[src/rtl/vga_pkg.sv]
// Shared 640x480@60 VGA timing constants and small helpers used by every
// block that paces or decodes the raster.
package vga_pkg;

  // Horizontal timing, in pixels.
  localparam int VGA_H_VISIBLE = 640;
  localparam int VGA_H_FP      = 16;
  localparam int VGA_H_SYNC    = 96;
  localparam int VGA_H_BP      = 48;
  localparam int VGA_H_TOTAL   = VGA_H_VISIBLE + VGA_H_FP + VGA_H_SYNC + VGA_H_BP;

  // Vertical timing, in lines.
  localparam int VGA_V_VISIBLE = 480;
  localparam int VGA_V_FP      = 10;
  localparam int VGA_V_SYNC    = 2;
  localparam int VGA_V_BP      = 33;
  localparam int VGA_V_TOTAL   = VGA_V_VISIBLE + VGA_V_FP + VGA_V_SYNC + VGA_V_BP;

  // System clocks per pixel (100 MHz board clock -> 25 MHz pixel rate).
  localparam int VGA_CLK_DIV   = 4;

  // Sync levels while inside the sync window (both negative for this mode).
  localparam logic VGA_HS_POL  = 1'b0;
  localparam logic VGA_VS_POL  = 1'b0;

  // Raster counter width.
  localparam int VGA_CNT_W     = 11;

  // True when lo <= val < hi, all compares 11-bit unsigned.
  function automatic logic in_window(input logic [VGA_CNT_W-1:0] val,
                                     input logic [VGA_CNT_W-1:0] lo,
                                     input logic [VGA_CNT_W-1:0] hi);
    return (val >= lo) && (val < hi);
  endfunction

endpackage

[src/rtl/pixel_tick_gen.sv]
// Pixel-rate clock enable: one-clk pix_en pulse every CLK_DIV system clocks.
// The pulse is the registered terminal count of the divider, so the first
// pulse arrives CLK_DIV clocks after reset release and CLK_DIV=1 yields a
// constant-high enable outside reset.
module pixel_tick_gen #(
  parameter int CLK_DIV = 4
) (
  input  logic clk,
  input  logic reset_n,
  output logic pix_en
);

  localparam int               DIV_W    = (CLK_DIV > 1) ? $clog2(CLK_DIV) : 1;
  localparam logic [DIV_W-1:0] DIV_LAST = DIV_W'(CLK_DIV - 1);

  logic [DIV_W-1:0] r_div_cnt;
  logic             r_pix_en;
  logic             w_div_last;

  assign w_div_last = (r_div_cnt == DIV_LAST);
  assign pix_en     = r_pix_en;

  // Divider counter wraps at CLK_DIV-1; pix_en registers the wrap cycle.
  // NOTE: sequential state uses non-blocking assignments so every register
  // samples pre-edge values and simulation matches the synthesized flops.
  always_ff @(posedge clk) begin
    if (!reset_n) begin
      r_div_cnt <= '0;
      r_pix_en  <= 1'b0;
    end else begin
      r_div_cnt <= w_div_last ? '0 : r_div_cnt + 1'b1;
      r_pix_en  <= w_div_last;
    end
  end

endmodule

[src/rtl/vga_timing_gen.sv]
// VGA raster timing generator. Counters advance on pix_en; every output is
// registered from the next-state counters so blank/hsync/vsync change on the
// same clk edge as the hcount/vcount they describe.
module vga_timing_gen
  import vga_pkg::*;
#(
  parameter int   CLK_DIV   = VGA_CLK_DIV,
  parameter int   H_VISIBLE = VGA_H_VISIBLE,
  parameter int   H_FP      = VGA_H_FP,
  parameter int   H_SYNC    = VGA_H_SYNC,
  parameter int   H_BP      = VGA_H_BP,
  parameter int   V_VISIBLE = VGA_V_VISIBLE,
  parameter int   V_FP      = VGA_V_FP,
  parameter int   V_SYNC    = VGA_V_SYNC,
  parameter int   V_BP      = VGA_V_BP,
  parameter logic HS_POL    = VGA_HS_POL,
  parameter logic VS_POL    = VGA_VS_POL
) (
  input  logic        clk,
  input  logic        reset_n,
  output logic        pix_en,
  output logic [10:0] hcount,
  output logic [10:0] vcount,
  output logic        blank,
  output logic        hsync,
  output logic        vsync,
  output logic        line_start,
  output logic        frame_start
);

  // Elaboration-time constants, all 11-bit unsigned.
  localparam logic [10:0] H_VIS    = 11'(H_VISIBLE);
  localparam logic [10:0] H_LAST   = 11'(H_VISIBLE + H_FP + H_SYNC + H_BP - 1);
  localparam logic [10:0] HS_START = 11'(H_VISIBLE + H_FP);
  localparam logic [10:0] HS_END   = 11'(H_VISIBLE + H_FP + H_SYNC);
  localparam logic [10:0] V_VIS    = 11'(V_VISIBLE);
  localparam logic [10:0] V_LAST   = 11'(V_VISIBLE + V_FP + V_SYNC + V_BP - 1);
  localparam logic [10:0] VS_START = 11'(V_VISIBLE + V_FP);
  localparam logic [10:0] VS_END   = 11'(V_VISIBLE + V_FP + V_SYNC);

  logic        w_pix_en;
  logic        w_h_wrap;
  logic        w_v_wrap;
  logic [10:0] w_hcount_nxt;
  logic [10:0] w_vcount_nxt;

  logic [10:0] r_hcount;
  logic [10:0] r_vcount;
  logic        r_blank;
  logic        r_hsync;
  logic        r_vsync;
  logic        r_line_start;
  logic        r_frame_start;

  pixel_tick_gen #(
    .CLK_DIV (CLK_DIV)
  ) u_pixel_tick_gen (
    .clk     (clk),
    .reset_n (reset_n),
    .pix_en  (w_pix_en)
  );

  // Wraps only fire on a real pixel advance, never on the reset-exit state.
  assign w_h_wrap = w_pix_en && (r_hcount == H_LAST);
  assign w_v_wrap = w_h_wrap && (r_vcount == V_LAST);

  // Next-state raster position.
  // NOTE: every always_comb output gets a default first so no path can leave
  // it unassigned and infer a latch.
  always_comb begin
    w_hcount_nxt = r_hcount;
    w_vcount_nxt = r_vcount;
    if (w_pix_en) begin
      if (r_hcount == H_LAST) begin
        w_hcount_nxt = '0;
        w_vcount_nxt = (r_vcount == V_LAST) ? 11'd0 : r_vcount + 11'd1;
      end else begin
        w_hcount_nxt = r_hcount + 11'd1;
      end
    end
  end

  // Register counters and decode the next-state position into zero-skew outputs.
  always_ff @(posedge clk) begin
    if (!reset_n) begin
      r_hcount      <= '0;
      r_vcount      <= '0;
      r_blank       <= 1'b0;
      r_hsync       <= ~HS_POL;
      r_vsync       <= ~VS_POL;
      r_line_start  <= 1'b0;
      r_frame_start <= 1'b0;
    end else begin
      r_hcount      <= w_hcount_nxt;
      r_vcount      <= w_vcount_nxt;
      r_blank       <= (w_hcount_nxt >= H_VIS) || (w_vcount_nxt >= V_VIS);
      r_hsync       <= in_window(w_hcount_nxt, HS_START, HS_END) ? HS_POL : ~HS_POL;
      r_vsync       <= in_window(w_vcount_nxt, VS_START, VS_END) ? VS_POL : ~VS_POL;
      r_line_start  <= w_h_wrap;
      r_frame_start <= w_v_wrap;
    end
  end

  assign pix_en      = w_pix_en;
  assign hcount      = r_hcount;
  assign vcount      = r_vcount;
  assign blank       = r_blank;
  assign hsync       = r_hsync;
  assign vsync       = r_vsync;
  assign line_start  = r_line_start;
  assign frame_start = r_frame_start;

endmodule

[config.mk]
export PLATFORM = ihp-sg13g2
export DESIGN_NAME = vga_timing_gen
export DESIGN_NICKNAME = d
export VERILOG_FILES = /design/src/rtl/vga_pkg.sv /design/src/rtl/pixel_tick_gen.sv /design/src/rtl/vga_timing_gen.sv
export SDC_FILE = /design/constraint.sdc
export NUM_CORES = 1
export LEC_CHECK = 0
export BUFFER_PORTS_ARGS = -buffer_cell sg13g2_buf_4
export CAP_MARGIN = 20
export CORE_ASPECT_RATIO = 0.9
export CORE_MARGIN = 24
export CORE_UTILIZATION = 35
export CTS_CLUSTER_SIZE = 7
export DETAILED_ROUTE_END_ITERATION = 8
export GPL_TIMING_DRIVEN = 0
export PLACE_DENSITY = 0.52
export SYNTH_ARGS = -nofsm -noshare
export SYNTH_HDL_FRONTEND = slang
export SYNTH_HIERARCHICAL = 1
export SYNTH_SLANG_ARGS = --single-unit
[constraint.sdc]
create_clock -name clk -period 3.05 [get_ports clk]
set_input_delay 0.305 -clock clk [delete_from_list [all_inputs] [get_ports clk]]
set_output_delay 0.305 -clock clk [all_outputs]
set_load 0.05 [all_outputs]
==> results of run 1 <==
state kept, by name (all words and copies together), names as in the netlist:
signal                      cells
vcount                         11
hsync                           1
u_pixel_tick_gen/r_div_cnt      2
u_pixel_tick_gen/pix_en         1
line_start                      1
blank                           1
vsync                           1
hcount                         11
frame_start                     1
critical path, stage by stage, from the launching register on:
cell      delay, ns
dfrbpq_1       0.26
nand3_1        0.11
buf_2          0.10
buf_1          0.14
nor4_2         0.33
buf_8          0.16
buf_1          0.17
nand4_1        0.20
nand2_1        0.09
nand4_1        0.11
power groups by stage:
| stage | Combinational, µW | Sequential, µW | Clock, µW |
|---|---|---|---|
| 2_1_floorplan | 8.34 | 540 | 0 |
| 3_5_place_dp | 14.7 | 539 | 0 |
| 6_report | 15.0 | 533 | 202 |
| 5_1_grt | 17.6 | 533 | 227 |
| 4_1_cts | 14.8 | 533 | 210 |
| 3_3_place_gp | 13.8 | 539 | 0 |
per-stage QoR:
stage | hold WS, ns | power, µW | utilization [%] | worst slack (ns) | std cells
2_1_floorplan | 0.249 | 548 | - | 1.63 | 198
3_3_place_gp | 0.260 | 553 | 44.2 | 1.58 | 227
3_5_place_dp | 0.262 | 554 | 44.7 | 1.29 | 233
4_1_cts | 0.250 | 758 | 46.5 | 1.26 | 244
5_1_grt | 0.249 | 777 | 46.5 | 1.07 | 244
6_report | 0.260 | 750 | 46.5 | 1.25 | 244
layer usage:
metal	share of wire [%]	up-vias	wire, µm	GRT usage [%]
Metal1	-	726	-	-
Metal2	52	623	2870	10.2
Metal5	0	-	0	0
Metal4	1.3	0	73	0.0725
Metal3	46	15	2540	7.04
cell families after synthesis:
| group | count (synthesis) | synth area share [%] |
|---|---|---|
| xor gates and xnor gates | 20 | 10.1 |
| DFF | 30 | 51.2 |
| and+or+nand+nor | 84 | 27.4 |
| AOI/OAI and AO/OA | 20 | 7.02 |
| other | 2 | 0.506 |
| buffers and inverters | 14 | 3.73 |
worst max-delay path by stage:
stage | start | endpoint | depth (start not counted)
after floorplan | hcount[0] | vcount[3] | 7
after global placement | u_pixel_tick_gen/pix_en | vsync | 7
after detailed placement | u_pixel_tick_gen/pix_en | vsync | 9
after CTS | u_pixel_tick_gen/pix_en | vsync | 9
after global routing | u_pixel_tick_gen/pix_en | vsync | 9
final | u_pixel_tick_gen/pix_en | vsync | 9
final cells by class:
class,count,area [µm²]
Buffer,6,63.5
Clock buffer,9,131
Clock inverter,2,10.9
Fill cell,487,4230
Inverter,8,43.5
Multi-Input combinational cell,124,1280
Sequential cell,30,1470
Tie cell,30,218
Timing Repair Buffer,35,464
cells in the final DEF (no fill, tap or decap), types with 2 or more instances in the layout:
cell type   n
nor2b_1     2
dfrbpq_1   30
o21ai_1     6
buf_4      38
xnor2_1     9
nand2_1    12
xor2_1     11
buf_1       9
a21o_1      4
tiehi      30
or3_1       2
or4_1       5
nand3_1     8
buf_2       2
inv_1      10
nor4_1      6
nor3_1      5
a21oi_1     9
nand4_1    10
and2_1      4
nor2_1     24
==> impl_metrics.tcl, run 1 <==
set metrics [dict create \
    synth-seq-area-share_pct 51.2 \
    antenna_found_initial 0 \
    clock_skew_ns 0.00605 \
    syn_area_mm2 0.00287 \
    power_frac_seq_pct 71.1 \
    status "finished, final reports clean" \
    worstRegToRegCells 9 \
    final.period_utilization_pct 59.0 \
    wl_per_cell_um 22.5 \
    vias 1364 \
    min_from "reset_n" \
    dieArea_mm2 0.0192 \
    power.switching_uw 105 \
    path_clk_slew_ns 0.04 \
    root_buffer "buf_4" \
    holdPathStages 2 \
    yosysUniqueCellTypes 28 \
    synth_top_area_share_pct 51.2 \
    clock_latency_ns 0.22 \
    switching_share_pct 14.0 \
    cts_buffer_depth 2 \
    totalWireLength_um 5490 \
    rows 22 \
    finalCriticalPeriod_ns 1.80 \
    synthTopCellsByCount "dfrbpq_1 (30), nor2_1 (24), nand2_1 (12)" \
    firstDrtPassIters 4 \
    drive_above_1_share_pct 17.2 \
    holdPathEnd "u_pixel_tick_gen/r_div_cnt[1]" \
    drv_fanout 0 \
    reg2reg_to "vsync" \
    cts_sinks 30 \
    hpwlAfterDp_um 4340 \
    floorplan.initialDensity_pct 36.3 \
    synth_area_leader_cell "dfrbpq_1" \
    power_leakage_uw 0.277 \
    yosys_most_used_dff "dfrbpq_1" \
    final_antenna_net_count 0 \
    final-setup-viol-count 0 \
    synth_most_common_cell "dfrbpq_1" \
    required_ns 3.13 \
    r2r_slack_ns 1.25 \
    placed_cell_area_mm2 0.00354 \
    grt_pass1_vias 1431 \
    drt_iter0_markers 119 \
    path_class "flip-flop to flip-flop" \
    end_kind "flip-flop" \
    maxCapViolations 0 \
    drt-vias-per-instance 5.59 \
    cts_tree "built" \
    crit_fanout 8 \
    peakVddDrop_uv 1860 \
    grt_start_max_net_pins 9 \
    tns_ns 0 \
    grt_use_total_pct 4.26 \
    grt.overflow.total 0 \
    rsz0062_at_grt "false" \
    numCtsBuffers 9 \
    synth.avg_cell_area_um2 16.9 \
    grt_pass1_wl_um 8830 \
    startpoint_type "flip-flop" \
    relSlewSlack_pct 86.6 \
    synthCells 170 \
    portBuffers 29 \
    syn2layout_area_growth_pct 28.2 \
    hold_buffers 0 \
    core_mm2 0.00790 \
    worstMarginPinSlew_ns 0.336 \
    synth_area_leaders "dfrbpq_1 (51%), nor2_1 (6.1%), xor2_1 (5.6%)" \
    p_per_area_mw_per_mm2 204 \
    post-cts-setup-buffer-count 0 \
    die_x_um 143 \
    fin_nets 246 \
    remaining_drc_errors 0 \
    ioPinCount 30 \
    power_frac_clock_pct 26.9 \
    hold_violations 0 \
    combinationalPowerShare_pct 2.0 \
    crit-reg2reg-launch "u_pixel_tick_gen/pix_en" \
    post_cts_resized 0 \
    crit_arrival_ns 1.88 \
    synth_warnings 4 \
    design_area_mm2 0.00368 \
    diodes 0 \
    fp.dieH_um 134 \
    gp_congestion 0.460 \
    well_tap_count 0 \
    internal-power_uw 645 \
    min_path_type "input pin to flip-flop" \
    fmax_mhz 555 \
    h-tree-depth 3 \
    ys_seq_elements 30 \
    slew_violations 0 \
]
(Power assumes the default switching activity.)
==> run 2, diff against run 1 <==
- clock period: 3.05 -> 1.76 ns (I/O delays scaled with it)
==> run 2 against run 1 <==
  * Critical path depth up 1
  * Flip-flop and latch count unchanged
  * First-iteration DRC count down 25%
  * Wire length about the same
  * Clock skew about the same
  * Design area up 0.64%
  * Die area unchanged
  * Sequential power up 73%
  * Cell count up 1.2%
  * Combinational power up 73%
  * Critical path type unchanged
  * Largest power group unchanged
  * Highest routed layer unchanged
==> impl_metrics.tcl, run 2 (same netlist as run 1, synthesis figures left out) <==
set metrics [dict create \
    rows 22 \
    crit_arrival_ns 1.71 \
    internal-power_uw 1120 \
    fp.dieH_um 134 \
    diodes 0 \
    final.period_utilization_pct 91.9 \
    switching_share_pct 14.0 \
    grt_pass1_vias 1430 \
    antenna_found_initial 0 \
    fmax_mhz 618 \
    seq_area_mm2 0.00147 \
    grt_pass1_wl_um 8830 \
    well_tap_count 0 \
    required_ns 1.85 \
    final_util_pct 46.8 \
    wl_metal2_um 2820 \
    wl_metal3_um 2530 \
    nFillCells 492 \
    drt_iter0_markers 89 \
    die_x_um 143 \
    portBuffers 29 \
    multi_input_area_mm2 0.00128 \
    totalWireLength_um 5490 \
    remaining_drc_errors 0 \
    final_common_cell "buf_4" \
    drt-vias-per-instance 5.59 \
    core_mm2 0.00790 \
    combinationalPowerShare_pct 2.0 \
    clock_skew_ns 0.00607 \
    cts_sinks 30 \
    status "finished, final reports clean" \
    cts_buffer_depth 2 \
    ioPinCount 30 \
    grt.overflow.total 0 \
    peakVddDrop_uv 3220 \
    grt_use_total_pct 4.26 \
    maxCapViolations 0 \
    grt_start_max_net_pins 9 \
    wl_metal4_um 141 \
    place_inst 233 \
    power.switching_uw 181 \
    p_per_area_mw_per_mm2 351 \
    path_class "flip-flop to flip-flop" \
    startpoint_type "flip-flop" \
    mostFrequentLayoutCells "buf_4 (38), dfrbpq_1 (30), tiehi (30)" \
    clock_latency_ns 0.22 \
    power_frac_clock_pct 26.9 \
    fin_cells 247 \
    hold_violations 0 \
    gp_congestion 0.460 \
    hpwlAfterDp_um 4340 \
    power_uw 1300 \
    final_antenna_net_count 0 \
    worstMarginPinSlew_ns 0.334 \
    min_path_type "input pin to flip-flop" \
    relSlewSlack_pct 86.7 \
    end_kind "flip-flop" \
    fin_nets 249 \
    firstDrtPassIters 4 \
    dieArea_mm2 0.0192 \
    numCtsBuffers 9 \
    power_frac_seq_pct 71.1 \
    syn2layout_area_growth_pct 29.0 \
    final-setup-viol-count 0 \
    wl_per_cell_um 22.2 \
    floorplan.initialDensity_pct 36.3 \
    finalCriticalPeriod_ns 1.62 \
    h-tree-depth 3 \
    drv_fanout 0 \
    cts_tree "built" \
    tns_ns 0 \
    vias 1380 \
    crit_fanout 8 \
    slew_violations 0 \
    path_clk_slew_ns 0.04 \
    drive_above_1_share_pct 17.4 \
    power_leakage_uw 0.275 \
    root_buffer "buf_4" \
]
-- run 2: cell count changes in the layout (fill, tap and decap cells not counted) --
cell and delta:
buf_1 +2, buf_2 +1
-- run 2: area by class of cell --
| class | instances | area share (%) |
|---|---|---|
| sequential | 30 | 39.7 |
| multi-input combinational | 124 | 34.5 |
| timing repair buffer | 38 | 13.2 |
| tie | 30 | 5.88 |
| clock buffer | 9 | 3.53 |
| buffer | 6 | 1.72 |
| inverter | 8 | 1.18 |
| clock inverter | 2 | 0.294 |
-- run 2: repair_timing --
action                     4_1_cts  5_1_grt
resized for setup                0        1
setup buffers                    0        3
setup endpoints to repair        1        7
hold buffers                     0        0
pin swaps                        1        2
-- run 2: final timing paths --
check                           startpoint                       endpoint  slack, ns  cells after the start
max                u_pixel_tick_gen/pix_en                          blank       0.14                     10
min                                reset_n  u_pixel_tick_gen/r_div_cnt[1]       0.13                      2
max reg2reg        u_pixel_tick_gen/pix_en                          blank       0.14                     10
min reg2reg  u_pixel_tick_gen/r_div_cnt[0]  u_pixel_tick_gen/r_div_cnt[0]       0.27                      1
-- run 2: power groups by stage --
| stage | Sequential (µW) | Combinational, µW | Clock [µW] |
|---|---|---|---|
| after floorplan | 936 | 14.4 | 0 |
| after global placement | 934 | 23.9 | 0 |
| after detailed placement | 934 | 25.4 | 0 |
| after CTS | 924 | 25.6 | 363 |
| after global routing | 924 | 30.4 | 393 |
| final | 924 | 25.9 | 349 |
-- run 2: worst max-delay path, stage by stage, from the launching register on --
cell and delay (ns):
dfrbpq_1 0.25, nand3_1 0.10, buf_2 0.10, buf_1 0.14, nor4_2 0.25, buf_8 0.14
buf_2 0.12, nand4_1 0.15, buf_1 0.11, nand3_1 0.05, a21oi_1 0.08
-- run 2: routing by layer --
layer | vias up | part of all wire [%] | global-route usage (%)
Metal3 | 29 | 46 | 7.04
Metal5 | - | 0 | 0
Metal2 | 618 | 51 | 10.2
Metal4 | 0 | 2.6 | 0.0725
Metal1 | 733 | - | -
-- run 2: stage by stage --
step / hold slack, ns / cell area [µm²] / setup slack [ns]
4_1_cts: 0.121 / 3680 / 0.0168
6_report: 0.132 / 3700 / 0.142
2_1_floorplan: 0.249 / 3070 / 0.340
3_3_place_gp: 0.260 / 3490 / 0.292
3_5_place_dp: 0.262 / 3540 / -0.00275
5_1_grt: 0.120 / 3700 / -0.00430
==> run 3, diff against run 2 <==
- clock period: 1.76 -> 1.5 ns (I/O delays scaled with it)
==> run 3 against run 2 <==
  * Register-to-register slack lost 0.07 ns
  * Critical path depth is the same
  * Non-clock buffer count grew 6
  * Via count grew 2.0%
  * Global-route usage is essentially flat
  * Clock skew is essentially flat
  * Setup slack lost 0.071 ns
  * Die area is the same
  * Sequential share of layout area shrank 0.83 points
  * Core utilization grew 1.2 points
  * Combinational power grew 26%
  * Critical path type unchanged
  * Highest routed layer is now Metal5
==> impl_metrics.tcl, run 3 (same netlist as run 1, synthesis figures left out) <==
set metrics [dict create \
    power.switching_uw 214 \
    numCtsBuffers 9 \
    cts_sinks 30 \
    final_antenna_net_count 0 \
    syn2layout_area_growth_pct 32.4 \
    fin_ws_ns 0.0711 \
    rows 22 \
    relSlewSlack_pct 87.2 \
    design_area_mm2 0.00380 \
    switching_share_pct 14.0 \
    fin_cells 253 \
    critical_path.cell_chain "nand3_1, buf_2, buf_4, nor4_2, buf_8, buf_4, nand4_1, buf_1, nand3_1, a21oi_1" \
    totalWireLength_um 5620 \
    internal-power_uw 1310 \
    path_clk_slew_ns 0.04 \
    die_x_um 143 \
    floorplan.initialDensity_pct 36.3 \
    drive_above_1_share_pct 20.9 \
    startpoint_type "flip-flop" \
    multi_input_area_mm2 0.00130 \
    gp_congestion 0.460 \
    final.period_utilization_pct 95.3 \
    diodes 0 \
    drt_iter0_markers 71 \
    core_mm2 0.00790 \
    wl_metal2_um 2920 \
    wl_per_cell_um 22.2 \
    h-tree-depth 3 \
    required_ns 1.59 \
    seq_area_mm2 0.00148 \
    crit_fanout 8 \
    end_kind "flip-flop" \
    placed_cell_area_mm2 0.00354 \
    grt_use_total_pct 4.27 \
    place_inst 233 \
    cts_tree "built" \
    remaining_drc_errors 0 \
    fp.dieH_um 134 \
    fmax_mhz 700 \
    nFillCells 478 \
    r2r_slack_ns 0.07 \
    power_uw 1530 \
    min_path_type "input pin to flip-flop" \
    well_tap_count 0 \
    hpwlAfterDp_um 4340 \
    slew_violations 0 \
    combinationalPowerShare_pct 2.1 \
    maxCapViolations 0 \
    crit_arrival_ns 1.52 \
    worstMarginPinSlew_ns 0.320 \
    hold_violations 0 \
    antenna_found_initial 0 \
    wl_metal3_um 2600 \
    cts_buffer_depth 2 \
    max_stage_delay_ns 0.21 \
    root_buffer "buf_4" \
    wl_metal4_um 106 \
    finalCriticalPeriod_ns 1.43 \
    dpl_worst_slack_ns -0.263 \
    drt-vias-per-instance 5.56 \
    hold_buffers 0 \
    mostFrequentLayoutCells "buf_4 (41), tiehi (30), dfrbpq_1 (26)" \
    cp_top_family "buffers and inverters" \
    portBuffers 29 \
    slowest_stage "nor4_2" \
    power_leakage_uw 0.273 \
    grt_pass1_vias 1432 \
    grt_pass1_wl_um 8840 \
    grt_start_max_net_pins 9 \
    firstDrtPassIters 4 \
    peakVddDrop_uv 3770 \
    dieArea_mm2 0.0192 \
    critPathBufInv 5 \
    power_frac_seq_pct 71.0 \
    vias 1407 \
    power_frac_clock_pct 26.9 \
    final_common_cell "buf_4" \
    clock_latency_ns 0.22 \
    drv_fanout 0 \
    p_per_area_mw_per_mm2 402 \
    final-setup-viol-count 0 \
    fin_nets 255 \
    ioPinCount 30 \
    status "finished, final reports clean" \
    grt.overflow.total 0 \
    clock_skew_ns 0.00579 \
    path_class "flip-flop to flip-flop" \
]
## run 3: changes by cell type in the layout (fill, tap and decap cells not counted)
cell,previous run,this run
buf_1,11,14
buf_4,38,41
dfrbpq_1,30,26
dfrbpq_2,0,4
nand2_1,12,11
nand2_2,0,1
nor4_1,6,4
nor4_2,1,3
## run 3: area by class of cell
cell class,count,share of cell area (%)
plain buffers,6,1.67
clock buffers,9,3.44
clock inverters,2,0.287
inverters,8,1.15
multi-input cells,124,34.3
flip-flops and latches,30,38.9
tie cells,30,5.73
repair buffers,44,14.6
## run 3: power by group through the flow
stage | clock (µW) | combinational (µW) | sequential (µW)
2_1_floorplan | 0 | 16.9 | 1100
3_3_place_gp | 0 | 28.1 | 1100
3_5_place_dp | 0 | 29.8 | 1100
4_1_cts | 426 | 30.0 | 1080
5_1_grt | 461 | 37.9 | 1080
6_report | 410 | 32.6 | 1080
## run 3: repair_timing
| item | in CTS | in global routing |
|---|---|---|
| setup buffers | 1 | 8 |
| setup endpoints to repair | 11 | 11 |
| resized for setup | 3 | 9 |
| pin swaps | 2 | 4 |
## run 3: per-stage QoR
| stage | hold slack (ns) | util (%) | TNS [ns] |
|---|---|---|---|
| 2_1_floorplan | 0.237 | - | 0 |
| 4_1_cts | 0.0955 | 46.7 | 0 |
| 5_1_grt | 0.0939 | 48.1 | -0.0667 |
| 3_5_place_dp | 0.262 | 44.7 | -1.47 |
| 3_3_place_gp | 0.260 | 44.2 | 0 |
| 6_report | 0.104 | 48.1 | 0 |
## run 3: final timing paths
kind                                                    start                            end  cells past startpoint
worst max-delay path                                hcount[0]                          blank                     10
worst min-delay path                                  reset_n  u_pixel_tick_gen/r_div_cnt[1]                      2
worst max register to register                      hcount[0]                          blank                     10
worst min register to register  u_pixel_tick_gen/r_div_cnt[0]  u_pixel_tick_gen/r_div_cnt[0]                      1
## run 3: per-layer routing
layer   GRT usage, %  part of all wire, %
Metal3          7.04                   46
Metal5             0                0.036
Metal4        0.0725                  1.9
Metal2          10.3                   52
